### config.mk
export PLATFORM = asap7
export DESIGN_NAME = referee_rr
export DESIGN_NICKNAME = d
export VERILOG_FILES = /design/src/rtl/referee_pkg.sv /design/src/rtl/referee_rr_arb.sv /design/src/rtl/referee_rr.sv
export SDC_FILE = /design/constraint.sdc
export NUM_CORES = 1
export LEC_CHECK = 0
export BUFFER_PORTS_ARGS = -buffer_cell BUFx2_ASAP7_75t_R
export CAP_MARGIN = 10
export CORE_ASPECT_RATIO = 1.25
export CORE_UTILIZATION = 59
export CORNER = TC
export DETAILED_ROUTE_END_ITERATION = 8
export MAX_ROUTING_LAYER = M5
export PLACE_DENSITY = 0.95
export SLEW_MARGIN = 10
export SYNTH_ARGS = -nofsm -noshare
export SYNTH_HDL_FRONTEND = slang
export SYNTH_SLANG_ARGS = --single-unit
### constraint.sdc
# times in ps, capacitances in fF
create_clock -name clk -period 550 [get_ports clk]
set_clock_uncertainty 10 [all_clocks]
set_input_delay 27.5 -clock clk [delete_from_list [all_inputs] [get_ports clk]]
set_output_delay 27.5 -clock clk [all_outputs]
set_load 1 [all_outputs]
### src/rtl/referee_pkg.sv
// Shared definitions for the referee family: FSM encodings, default word layout and a
// width helper used to size index fields.
package referee_pkg;

  // Default word layout shared with the other referees.
  localparam int unsigned DefaultDw     = 10;
  localparam int unsigned DefaultDstLsb = 8;

  // FSM encodings.
  localparam logic [0:0] StIdle = 1'b0;
  localparam logic [0:0] StXfer = 1'b1;

  // Ceiling log2, never below 1 so that single-entry indices still get a real bit.
  function automatic int unsigned clog2(input int unsigned value);
    int unsigned width;
    width = 1;
    for (int unsigned i = 1; i < 32; i++) begin
      if ((32'd1 << i) < value) width = i + 1;
    end
    return width;
  endfunction

endpackage

### src/rtl/referee_rr_arb.sv
// Combinational rotating-priority arbiter: the first eligible requester at or after
// `pointer` (wrapping) wins. The pointer itself is owned by the parent.
module referee_rr_arb
  import referee_pkg::*;
#(
  parameter int unsigned N  = 4,
  parameter int unsigned IW = clog2(N)
) (
  input  logic [N-1:0]  eligible,
  input  logic [IW-1:0] pointer,
  output logic [N-1:0]  grant,
  output logic [IW-1:0] grant_idx,
  output logic          any
);

  logic [IW-1:0] idx;

  // Scan from the pointer outward and keep only the first hit.
  always_comb begin
    grant     = '0;
    grant_idx = '0;
    any       = 1'b0;
    idx       = '0;
    for (int unsigned k = 0; k < N; k++) begin
      idx = IW'((32'(pointer) + k) % N);
      if (!any && eligible[idx]) begin
        any        = 1'b1;
        grant[idx] = 1'b1;
        grant_idx  = idx;
      end
    end
  end

endmodule

### src/rtl/referee_rr.sv
// Round-robin flow-control referee between N_SRC show-ahead source FIFOs and N_DST
// destination FIFOs. One pop per cycle at most; the popped word is pushed to the
// destination named by its DST field one cycle later.
// Optional statistics (per-destination push counters, drop counter) are built when
// REFEREE_STATS_EN is defined.
module referee_rr
  import referee_pkg::*;
#(
  parameter int unsigned N_SRC   = 4,
  parameter int unsigned N_DST   = 4,
  parameter int unsigned DW      = DefaultDw,
  parameter int unsigned DST_LSB = DefaultDstLsb,
  parameter int unsigned QUANTUM = 4
) (
  input  logic                       clk,
  input  logic                       reset,
  input  logic [N_SRC-1:0]           src_empty,
  input  logic [N_SRC*DW-1:0]        src_data,
  output logic [N_SRC-1:0]           src_pop,
  input  logic [N_DST-1:0]           dst_almost_full,
  output logic [N_DST-1:0]           dst_push,
  output logic [DW-1:0]              dst_data,
  output logic [clog2(N_SRC)-1:0]    grant_id,
  output logic                       err_drop,
`ifdef REFEREE_STATS_EN
  output logic [32*N_DST-1:0]        push_count,
  output logic [15:0]                drop_count,
`endif
  output logic                       idle
);

  localparam int unsigned SW   = clog2(N_SRC);
  localparam int unsigned DSTW = clog2(N_DST);
  localparam int unsigned CW   = clog2(QUANTUM + 1);

  logic [0:0]       state_q, state_d;
  logic [SW-1:0]    grant_q, grant_d;
  logic [SW-1:0]    ptr_q, ptr_d;
  logic [SW-1:0]    rot_ptr, arb_ptr, arb_idx, pop_idx;
  logic [CW-1:0]    cnt_q, cnt_d;
  logic [N_SRC-1:0] eligible, arb_grant, pop_d;
  logic             arb_any, pop_any;
  logic [DSTW-1:0]  src_dst [N_SRC];

  logic [DW-1:0]    head_word;
  logic [DSTW-1:0]  head_dst;
  logic             head_in_range;

  // The single word in flight between its pop and its push.
  logic             pend_valid_q, pend_err_q;
  logic [DW-1:0]    pend_data_q;
  logic [DSTW-1:0]  pend_dst_q;
  logic [N_DST-1:0] push_d;

  // A source may be popped only if it has a word and its destination can take it.
  // Out-of-range destinations are always eligible so the word gets drained and flagged.
  always_comb begin
    for (int unsigned i = 0; i < N_SRC; i++) begin
      src_dst[i]  = src_data[i*DW + DST_LSB +: DSTW];
      eligible[i] = !src_empty[i] &&
                    ((32'(src_dst[i]) >= N_DST) || !dst_almost_full[src_dst[i]]);
    end
  end

  // On rotation the search restarts just past the current grant; from idle it uses
  // the stored pointer.
  always_comb begin
    rot_ptr = (32'(grant_q) == N_SRC - 1) ? '0 : grant_q + 1'b1;
    arb_ptr = (state_q == StXfer) ? rot_ptr : ptr_q;
  end

  referee_rr_arb #(
    .N  (N_SRC),
    .IW (SW)
  ) u_arb (
    .eligible  (eligible),
    .pointer   (arb_ptr),
    .grant     (arb_grant),
    .grant_idx (arb_idx),
    .any       (arb_any)
  );

  // FSM: keep popping the granted source until its quantum expires or it stalls, then
  // rotate and re-arbitrate in the same cycle so a lone source sees no gap.
  always_comb begin
    state_d = state_q;
    grant_d = grant_q;
    ptr_d   = ptr_q;
    cnt_d   = cnt_q;
    pop_d   = '0;
    pop_any = 1'b0;
    pop_idx = grant_q;
    case (state_q)
      StIdle: begin
        if (arb_any) begin
          state_d = StXfer;
          grant_d = arb_idx;
          cnt_d   = CW'(1);
          pop_any = 1'b1;
          pop_idx = arb_idx;
          pop_d   = arb_grant;
        end
      end
      StXfer: begin
        if (eligible[grant_q] && (cnt_q < CW'(QUANTUM))) begin
          cnt_d          = cnt_q + 1'b1;
          pop_any        = 1'b1;
          pop_d[grant_q] = 1'b1;
        end else begin
          ptr_d = rot_ptr;
          if (arb_any) begin
            grant_d = arb_idx;
            cnt_d   = CW'(1);
            pop_any = 1'b1;
            pop_idx = arb_idx;
            pop_d   = arb_grant;
          end else begin
            state_d = StIdle;
            cnt_d   = '0;
          end
        end
      end
      default: begin
        state_d = StIdle;
        cnt_d   = '0;
      end
    endcase
  end

  // Capture the head word of whichever source is being popped.
  always_comb begin
    head_word = '0;
    for (int unsigned i = 0; i < N_SRC; i++) begin
      if (32'(pop_idx) == i) head_word = src_data[i*DW +: DW];
    end
  end

  assign head_dst      = head_word[DST_LSB +: DSTW];
  assign head_in_range = 32'(head_dst) < N_DST;

  // Decode the in-flight word into a one-hot push; dropped words never push.
  always_comb begin
    push_d = '0;
    if (pend_valid_q && !pend_err_q) push_d[pend_dst_q] = 1'b1;
  end

  // State, in-flight word and registered outputs.
  always_ff @(posedge clk or posedge reset) begin
    if (reset) begin
      state_q      <= StIdle;
      grant_q      <= '0;
      ptr_q        <= '0;
      cnt_q        <= '0;
      src_pop      <= '0;
      pend_valid_q <= 1'b0;
      pend_err_q   <= 1'b0;
      pend_data_q  <= '0;
      pend_dst_q   <= '0;
      dst_push     <= '0;
      dst_data     <= '0;
      err_drop     <= 1'b0;
    end else begin
      state_q      <= state_d;
      grant_q      <= grant_d;
      ptr_q        <= ptr_d;
      cnt_q        <= cnt_d;
      src_pop      <= pop_d;
      pend_valid_q <= pop_any;
      if (pop_any) begin
        pend_data_q <= head_word;
        pend_dst_q  <= head_dst;
        pend_err_q  <= !head_in_range;
      end
      dst_push     <= push_d;
      dst_data     <= pend_data_q;
      err_drop     <= pend_valid_q && pend_err_q;
    end
  end

  assign grant_id = grant_q;
  assign idle     = (state_q == StIdle) && !pend_valid_q && (dst_push == '0) && !err_drop;

`ifdef REFEREE_STATS_EN
  // Saturating per-destination push counters and drop counter.
  always_ff @(posedge clk or posedge reset) begin
    if (reset) begin
      push_count <= '0;
      drop_count <= '0;
    end else begin
      for (int unsigned d = 0; d < N_DST; d++) begin
        if (dst_push[d] && (push_count[d*32 +: 32] != '1)) begin
          push_count[d*32 +: 32] <= push_count[d*32 +: 32] + 32'd1;
        end
      end
      if (err_drop && (drop_count != '1)) drop_count <= drop_count + 16'd1;
    end
  end
`endif

endmodule
==> results.txt, run 1 <==
The run finished with clean final reports. The total setup violations reported at the end of the flow is 0, and the cell-internal power is 0.328 mW. Setup repair after global routing left no endpoint under its margin. In this run the power spent charging and discharging nets is 0.198 mW. Of the total power, registers draw 29.0%. In this run the biggest area consumer among cell types represents 35.5% of the synthesized area.

IR analysis of the VDD net gives a maximum drop of 2750 uV. Summing every instance area after synthesis gives 38.4 sq um. The post-route netlist has 52.4% of its cells at a drive strength greater than 1. Setup slack on the critical path of the routed design comes to 78.8 ps. The per-cell via count in the routed design was 6.16.

The arrival time of the worst setup path was 498 ps; the core utilization of the finished layout was 72.6%. The number of nets still failing antenna checks after routing was 0. In the post-synthesis netlist, the biggest area contributors are DFFASRHQNx1_ASAP7_75t_R, OA21x2_ASAP7_75t_R, AND2x2_ASAP7_75t_R. Number of DRC markers in iteration 0: 47. The run gives 2852 as the routed via count. The largest total area in the synthesized netlist belongs to DFFASRHQNx1_ASAP7_75t_R. Clock tree synthesis selected as its root buffer the cell BUFx2_ASAP7_75t_R. The biggest cell delay along the critical path is 99 ps, and the combinational fraction of design power is 62.5%.

The depth of the worst register-to-register path is 10, and the count of pins over their slew limit is 0. The slowest stage cell on the critical path was DFFASRHQNx1_ASAP7_75t_R. The logs give 60.0% for the effective utilization at floorplan and 577 ps for the required time of the worst setup path. For the pin with the worst max-slew slack, the measured transition is 110 ps. Entering global routing, the biggest net connects 37 pins. A synthesized cell averages 0.131 sq um. Post-CTS repair changed the size of 0 cells. The total congestion overflow after global routing was 0. The clock latency reported for the late side of the worst-skew pair was 52 ps; the switching share of power was 37.6%.

The type of the most critical hold path was in -> async. Once placement finished, the instance area stood at 45.7 sq um. Leaving out fill and tap cells, the most frequent cell in the layout is BUFx2_ASAP7_75t_R. The number of inserted diodes came out at 0.

The capture instance of the worst register-to-register path was pend_data_q[2]$_DFFE_PP0P_. The count of cells in the finished layout, fillers not included, comes to 463. The most used flip-flop cell after synthesis is DFFASRHQNx1_ASAP7_75t_R.

The clock-pin slew on the worst setup and hold paths was 35 ps. The die covers 102 sq um. After layout, the worst path uses 85.7% of the clock period.

Launch point of the worst path: grant_id[0]$_DFF_PP0_. Clock tree synthesis inserted a total of 5 buffers. The sequential cells in the finished layout cover a total of 13.6 sq um. The die boundary height was 11.0 um.

The detailed router put a total of 241 um of wire on M2. The tree built by TritonCTS fans out to 36 sinks. Across the run, the number of max-cap violations was 0. For this run, design rule violations remaining after detail routing come to 0.

For the number of optimization iterations in the first detailed-route pass, the log shows 2. For this run, the top clock speed supported by timing is 2120 MHz. The post-placement worst setup slack was 67.9 ps. Dividing the detail-routed wire length by the instance count gives 1.47 um. In the layout the commonest cells are BUFx2_ASAP7_75t_R, INVx1_ASAP7_75t_R, AND2x2_ASAP7_75t_R.

The first-pass GRT wire length is 1160 um. The run gives 64.0 sq um as the floorplan core area. After routing the design area is 46.5 sq um. The logs give 1 for the yosys synthesis warning count and 8.5% for the clock network power share. TritonCTS built the clock tree. The run gives 446 as the final-stage net count.

The run gives 0 as the number of hold violations in the final report. For this run, asynchronously set or reset flops after synthesis account for 100%. In this run the static leakage power is 32.4 nW. The max-slew headroom at the worst pin came out at 65.6%. In this run the worst path has a maximum fanout of 21.

The tightest hold path in the finished design has a slack of 10.7 ps. The tools report the type of element capturing the critical path as a register. For the register area share after synthesis, the log shows 35.5%. The power density relative to cell area came out at 11300 mW/mm^2.

The run gives 2 as the H-tree level count. Via count of the first global-routing pass: 2728. Fill cells in the final layout number 323.

Launch instance of the worst register-to-register path: grant_id[0]$_DFF_PP0_. Row generation in the floorplan step produced 33 rows. The die width was 9.22 um; the post-synthesis cell type count was 37. The total I/O pin count is 72, and the largest buffer count on any clock path is 2.

The post-synthesis register bit count was 36; the length of routed M4 wiring was 47 um. Walking the worst path, the cells encountered are XOR2x1 -> OA21x2 -> AND2x4 -> AO21x1 -> AO222x2 -> OA22x2 -> INVx4 -> AND2x2 -> OA21x2 -> OA31x2. The routed design has 679 um of wire. The area added between synthesis and finish works out to 20.9%. After legalization and detailed placement, the total HPWL measured 570 um.

Summed over all failing endpoints, the final setup total negative slack is 0 ps. The count of input and output buffers works out to 70. The tools report the critical path startpoint category as a register. Counting tap cells, the placed design contains a total of 454 instances. The tools report the global-route usage over all layers as 11.0%. The tools report the M3 wire length as 359 um. For the overall power consumption, the log shows 0.526 mW. The number of cells produced by synthesis came out at 294. The most numerous cell type found on the critical path is OA21x2_ASAP7_75t_R.

The worst setup slack for register-to-register paths came out at 79 ps. The shortest clock period the worst path allows after layout is 471 ps. Routability-driven placement finished with a final weighted congestion of 0.569.

The multi-input combinational cells in the finished layout cover a total of 21.0 sq um. The critical path class was reg -> reg.
-- power groups by stage --
stage	Combinational [mW]	Sequential, mW	Clock [mW]
after floorplan	0.310	0.149	0
after global placement	0.324	0.154	0
after detailed placement	0.328	0.156	0
after CTS	0.329	0.153	0.0449
after global routing	0.344	0.154	0.0475
final	0.329	0.152	0.0448
-- state kept, by name (all words and copies together) (netlist names) --
register	flops
ptr_q	2
dst_push	4
cnt_q	3
src_pop	4
pend_data_q	10
dst_data	10
grant_id	2
pend_valid_q	1
-- cell families (layout without fill, tap and decap cells) --
family | count (synthesis) | count (layout) | share of synthesized area (%)
and+or+nand+nor | 104 | 104 | 25.6
AOI/OAI and AO/OA | 89 | 89 | 28.3
buffers and inverters | 61 | 129 | 9.53
DFF | 36 | 36 | 35.5
other | 2 | 37 | 0.228
xor gates and xnor gates | 2 | 2 | 0.873
-- Yosys cell counts (all sizes together), types with 2 or more instances --
cell / number
OAI21: 4
DFFASRHQN: 36
AND3: 3
AND4: 2
OA21: 38
XOR2: 2
AOI211: 2
AO21: 15
AO221: 2
AND5: 2
OR4: 3
NAND2: 12
OR3: 7
BUF: 13
AOI22: 3
INV: 48
NOR2: 11
OR2: 13
AO32: 3
OA22: 2
AND2: 51
OA31: 10
OA211: 5
AO22: 3
-- critical path, delay by kind of cell (launching register included) --
family | cells | cell delay, ps
AOI/OAI and AO/OA | 6 | 200
DFF | 1 | 99
and+or+nand+nor | 2 | 56
xor gates and xnor gates | 1 | 42
buffers and inverters | 1 | 39
-- layout make-up --
| type | instances | area share [%] |
|---|---|---|
| Multi-Input combinational cell | 195 | 45.2 |
| Clock inverter | 2 | 0.345 |
| Clock buffer | 6 | 1.22 |
| Sequential cell | 36 | 29.4 |
| Tie cell | 37 | 3.48 |
| Inverter | 48 | 4.68 |
| Tap cell | 66 | 4.14 |
| Timing Repair Buffer | 73 | 11.5 |
-- metal layers --
metal,share of wire (%),vias to the layer above,track usage (%)
M7,0,-,-
M6,0,0,-
M5,4.6,0,3.16
M4,6.9,40,2.14
M3,53,170,18.7
M2,35,1505,16.9
M1,-,1137,-
-- worst max-delay path by stage --
| stage | slack [ps] | end |
|---|---|---|
| after floorplan | 158 | pend_data_q[0]$_DFFE_PP0P_ |
| after global placement | 76 | pend_data_q[9]$_DFFE_PP0P_ |
| after detailed placement | 68 | pend_data_q[9]$_DFFE_PP0P_ |
| after CTS | 84 | pend_data_q[3]$_DFFE_PP0P_ |
| after global routing | 70 | pend_data_q[7]$_DFFE_PP0P_ |
| final | 79 | pend_data_q[2]$_DFFE_PP0P_ |
-- repair_timing --
action	in CTS	in global routing
hold endpoints to repair	30	0
setup buffers	0	0
hold buffers	1	0
Power figures use the tool's default switching activity.
==> run 2: changes to the inputs <==
Settings changed: CORE_MARGIN set to 2.
==> results.txt, run 2 (synthesis gave the netlist of run 1 again) <==
Number of hold violations in the final report: 0. The die boundary height came out at 13.0 um. The multi-input combinational cells in the finished layout cover a total of 21.0 sq um.

The number of antenna diodes in the final layout is 0. The required time of the worst setup path came out at 576 ps. The type of element capturing the critical path is a register.

The tools report the largest buffer count on any clock path as 2. STA puts the critical path data arrival time at 507 ps. Of all nets on the critical path, the largest fanout is 21.

In this run the core area contains 32 standard-cell rows. Detailed placement finished with a half-perimeter wire length of 657 um. The first-pass GRT wire length was 1230 um; the shortest clock period the worst path allows after layout was 480 ps. Setup repair after global routing left no endpoint under its margin. The die covers 146 sq um. For this run, the top clock speed supported by timing is 2080 MHz. The library cells used most frequently in the layout, excluding fill and tap cells, are BUFx2_ASAP7_75t_R, INVx1_ASAP7_75t_R, AND2x2_ASAP7_75t_R.

The routed via count was 2835; the total setup violations reported at the end of the flow was 0. In this run the count of I/O pins placed on the die edge is 72. The critical path buffer and inverter count is 1. Traced cell by cell, the critical path runs through NAND2x1 -> OAI21x1 -> AND2x2 -> AO21x1 -> AO222x2 -> OA22x2 -> INVx4 -> AND2x2 -> OA21x2 -> OA31x2. Entering global routing, the biggest net connects 37 pins. The die width was 11.2 um. The tools report the number of sinks on the clock net as 36. In the finished design, the share of the clock period the worst path needs comes to 87.3%. Across the run, the number of max-cap violations was 0. The final-stage net count was 445; the biggest cell delay along the critical path was 108 ps. The via count of the first global-routing pass was 2723. The tree is rooted in a BUFx2_ASAP7_75t_R. The critical path's top delay family is compound AO/OA/AOI/OAI gates.

The logs give 0 for the number of nets still failing antenna checks after routing and 63.8% for the max-slew headroom at the worst pin. After the flow finishes, the layout carries non-filler instances totaling 460. For this run, design rule violations remaining after detail routing come to 0. The pin slew with the least headroom to its limit is 116 ps. After clock tree synthesis, the setup repair step added 0 buffers. Among the stages of the critical path, the cell type that occurs most often is AND2x2_ASAP7_75t_R. Summing all flip-flop and latch instances after layout gives 13.6 sq um.

The final layout contains routed wiring with a total length of 765 um. IR analysis of the VDD net gives a maximum drop of 2800 uV. Relative to the synthesized area, the layout overhead comes to 20.5%.

The total area inside the core boundary comes to 61.6 sq um. The global-route usage over all layers is 8.42%, and the number of fill cells is 312. The clock reaches the later pin of the worst-skew pair after 52 ps.

For the count of pins over their slew limit, the log shows 0. The critical path is of the reg -> reg type. The total overflow left after global routing is 0. For the final routed database, the setup TNS stands at 0 ps. The largest registers in the layout are dst_data x10, pend_data_q x10. For this configuration, the core starts out at a cell density of 62.4%. Critical path startpoint category: a register. The power density relative to cell area came out at 11400 mW/mm^2.

TritonCTS built the clock tree. Dividing the detail-routed via count by the number of cells gives 6.16. The type of the most critical hold path was in -> async. The count of buffers added on input and output ports is 70. Dividing the detail-routed wire length by the instance count gives 1.66 um. The H-tree was split into 2 levels. The slowest stage cell on the critical path was DFFASRHQNx1_ASAP7_75t_R.

The logs give 0.618 for the weighted congestion reported at the end of routability-driven placement and 451 for the cell total after placement. The most common library cell in the layout ignoring fill and taps was BUFx2_ASAP7_75t_R. The first detailed-routing pass ran for 3 iterations. In this run, CTS created clock tree buffers numbering 5. The number of DRC markers in iteration 0 was 67; the static leakage was 32.2 nW. The run finished with clean final reports. Of the cells placed in the final design, the portion with a size suffix greater than 1 is 52.3%.

The clock-pin slew on the worst setup and hold paths works out to 33 ps.
## run 2: changes by cell type in the layout (fill, tap and decap cells not counted), sizes merged
cell / previous run / this run
INV: 50 / 49
## run 2: final timing paths
check	start	end	slack, ps	depth (start not counted)
min in group clk	src_data[17]	pend_data_q[7]$_DFFE_PP0P_	23	4
hold / removal	reset	dst_data[2]$_DFF_PP0_	14	4
max in group asynchronous	reset	src_pop[2]$_DFF_PP0_	486	4
setup reg to reg	pend_valid_q$_DFF_PP0_	pend_data_q[0]$_DFFE_PP0P_	70	10
hold reg to reg	pend_data_q[0]$_DFFE_PP0P_	dst_data[0]$_DFF_PP0_	35	1
setup / recovery	pend_valid_q$_DFF_PP0_	pend_data_q[0]$_DFFE_PP0P_	70	10
## run 2: worst min-delay path: cells and delay by family
| kind | cells | cell delay (ps) |
|---|---|---|
| buf+inv | 4 | 87 |
## run 2: cell type report
cell class | instances | share of cell area [%]
well taps | 64 | 4.03
clock buffers | 7 | 1.39
repair buffers | 72 | 11.4
flip-flops and latches | 36 | 29.5
inverters | 48 | 4.69
tie cells | 37 | 3.49
multi-input cells | 195 | 45.4
clock inverters | 1 | 0.157
## run 2: power breakdown
part | internal (mW) | switching [mW]
clock network | 0.0194 | 0.0247
registers | 0.130 | 0.0230
logic | 0.179 | 0.150
total | 0.329 | 0.198
## run 2: repair_timing
action	4_1_cts	5_1_grt
hold buffers	1	0
hold endpoints to repair	29	0
resized for setup	0	0
## run 2: per-layer routing
metal | global-route usage (%) | vias up | routed length, um
M1 | - | 1135 | -
M2 | 11.8 | 1480 | 252
M3 | 14.1 | 183 | 388
M4 | 2.31 | 37 | 75
M5 | 3.20 | 0 | 49
M6 | - | 0 | 0
M7 | - | - | 0
## run 2: metrics by stage
stage          cell area (sq um)  hold slack (ps)  power [mW]  util (%)  worst slack, ps
2_1_floorplan               39.9             38.5       0.459         -              158
3_3_place_gp                45.5             39.6       0.479      73.9             76.5
3_5_place_dp                45.5             39.7       0.486      73.9             69.5
4_1_cts                     46.3             13.1       0.528      75.2             74.1
5_1_grt                     46.3             14.2       0.547      75.2             57.7
6_report                    46.3             13.6       0.527      75.2             69.7
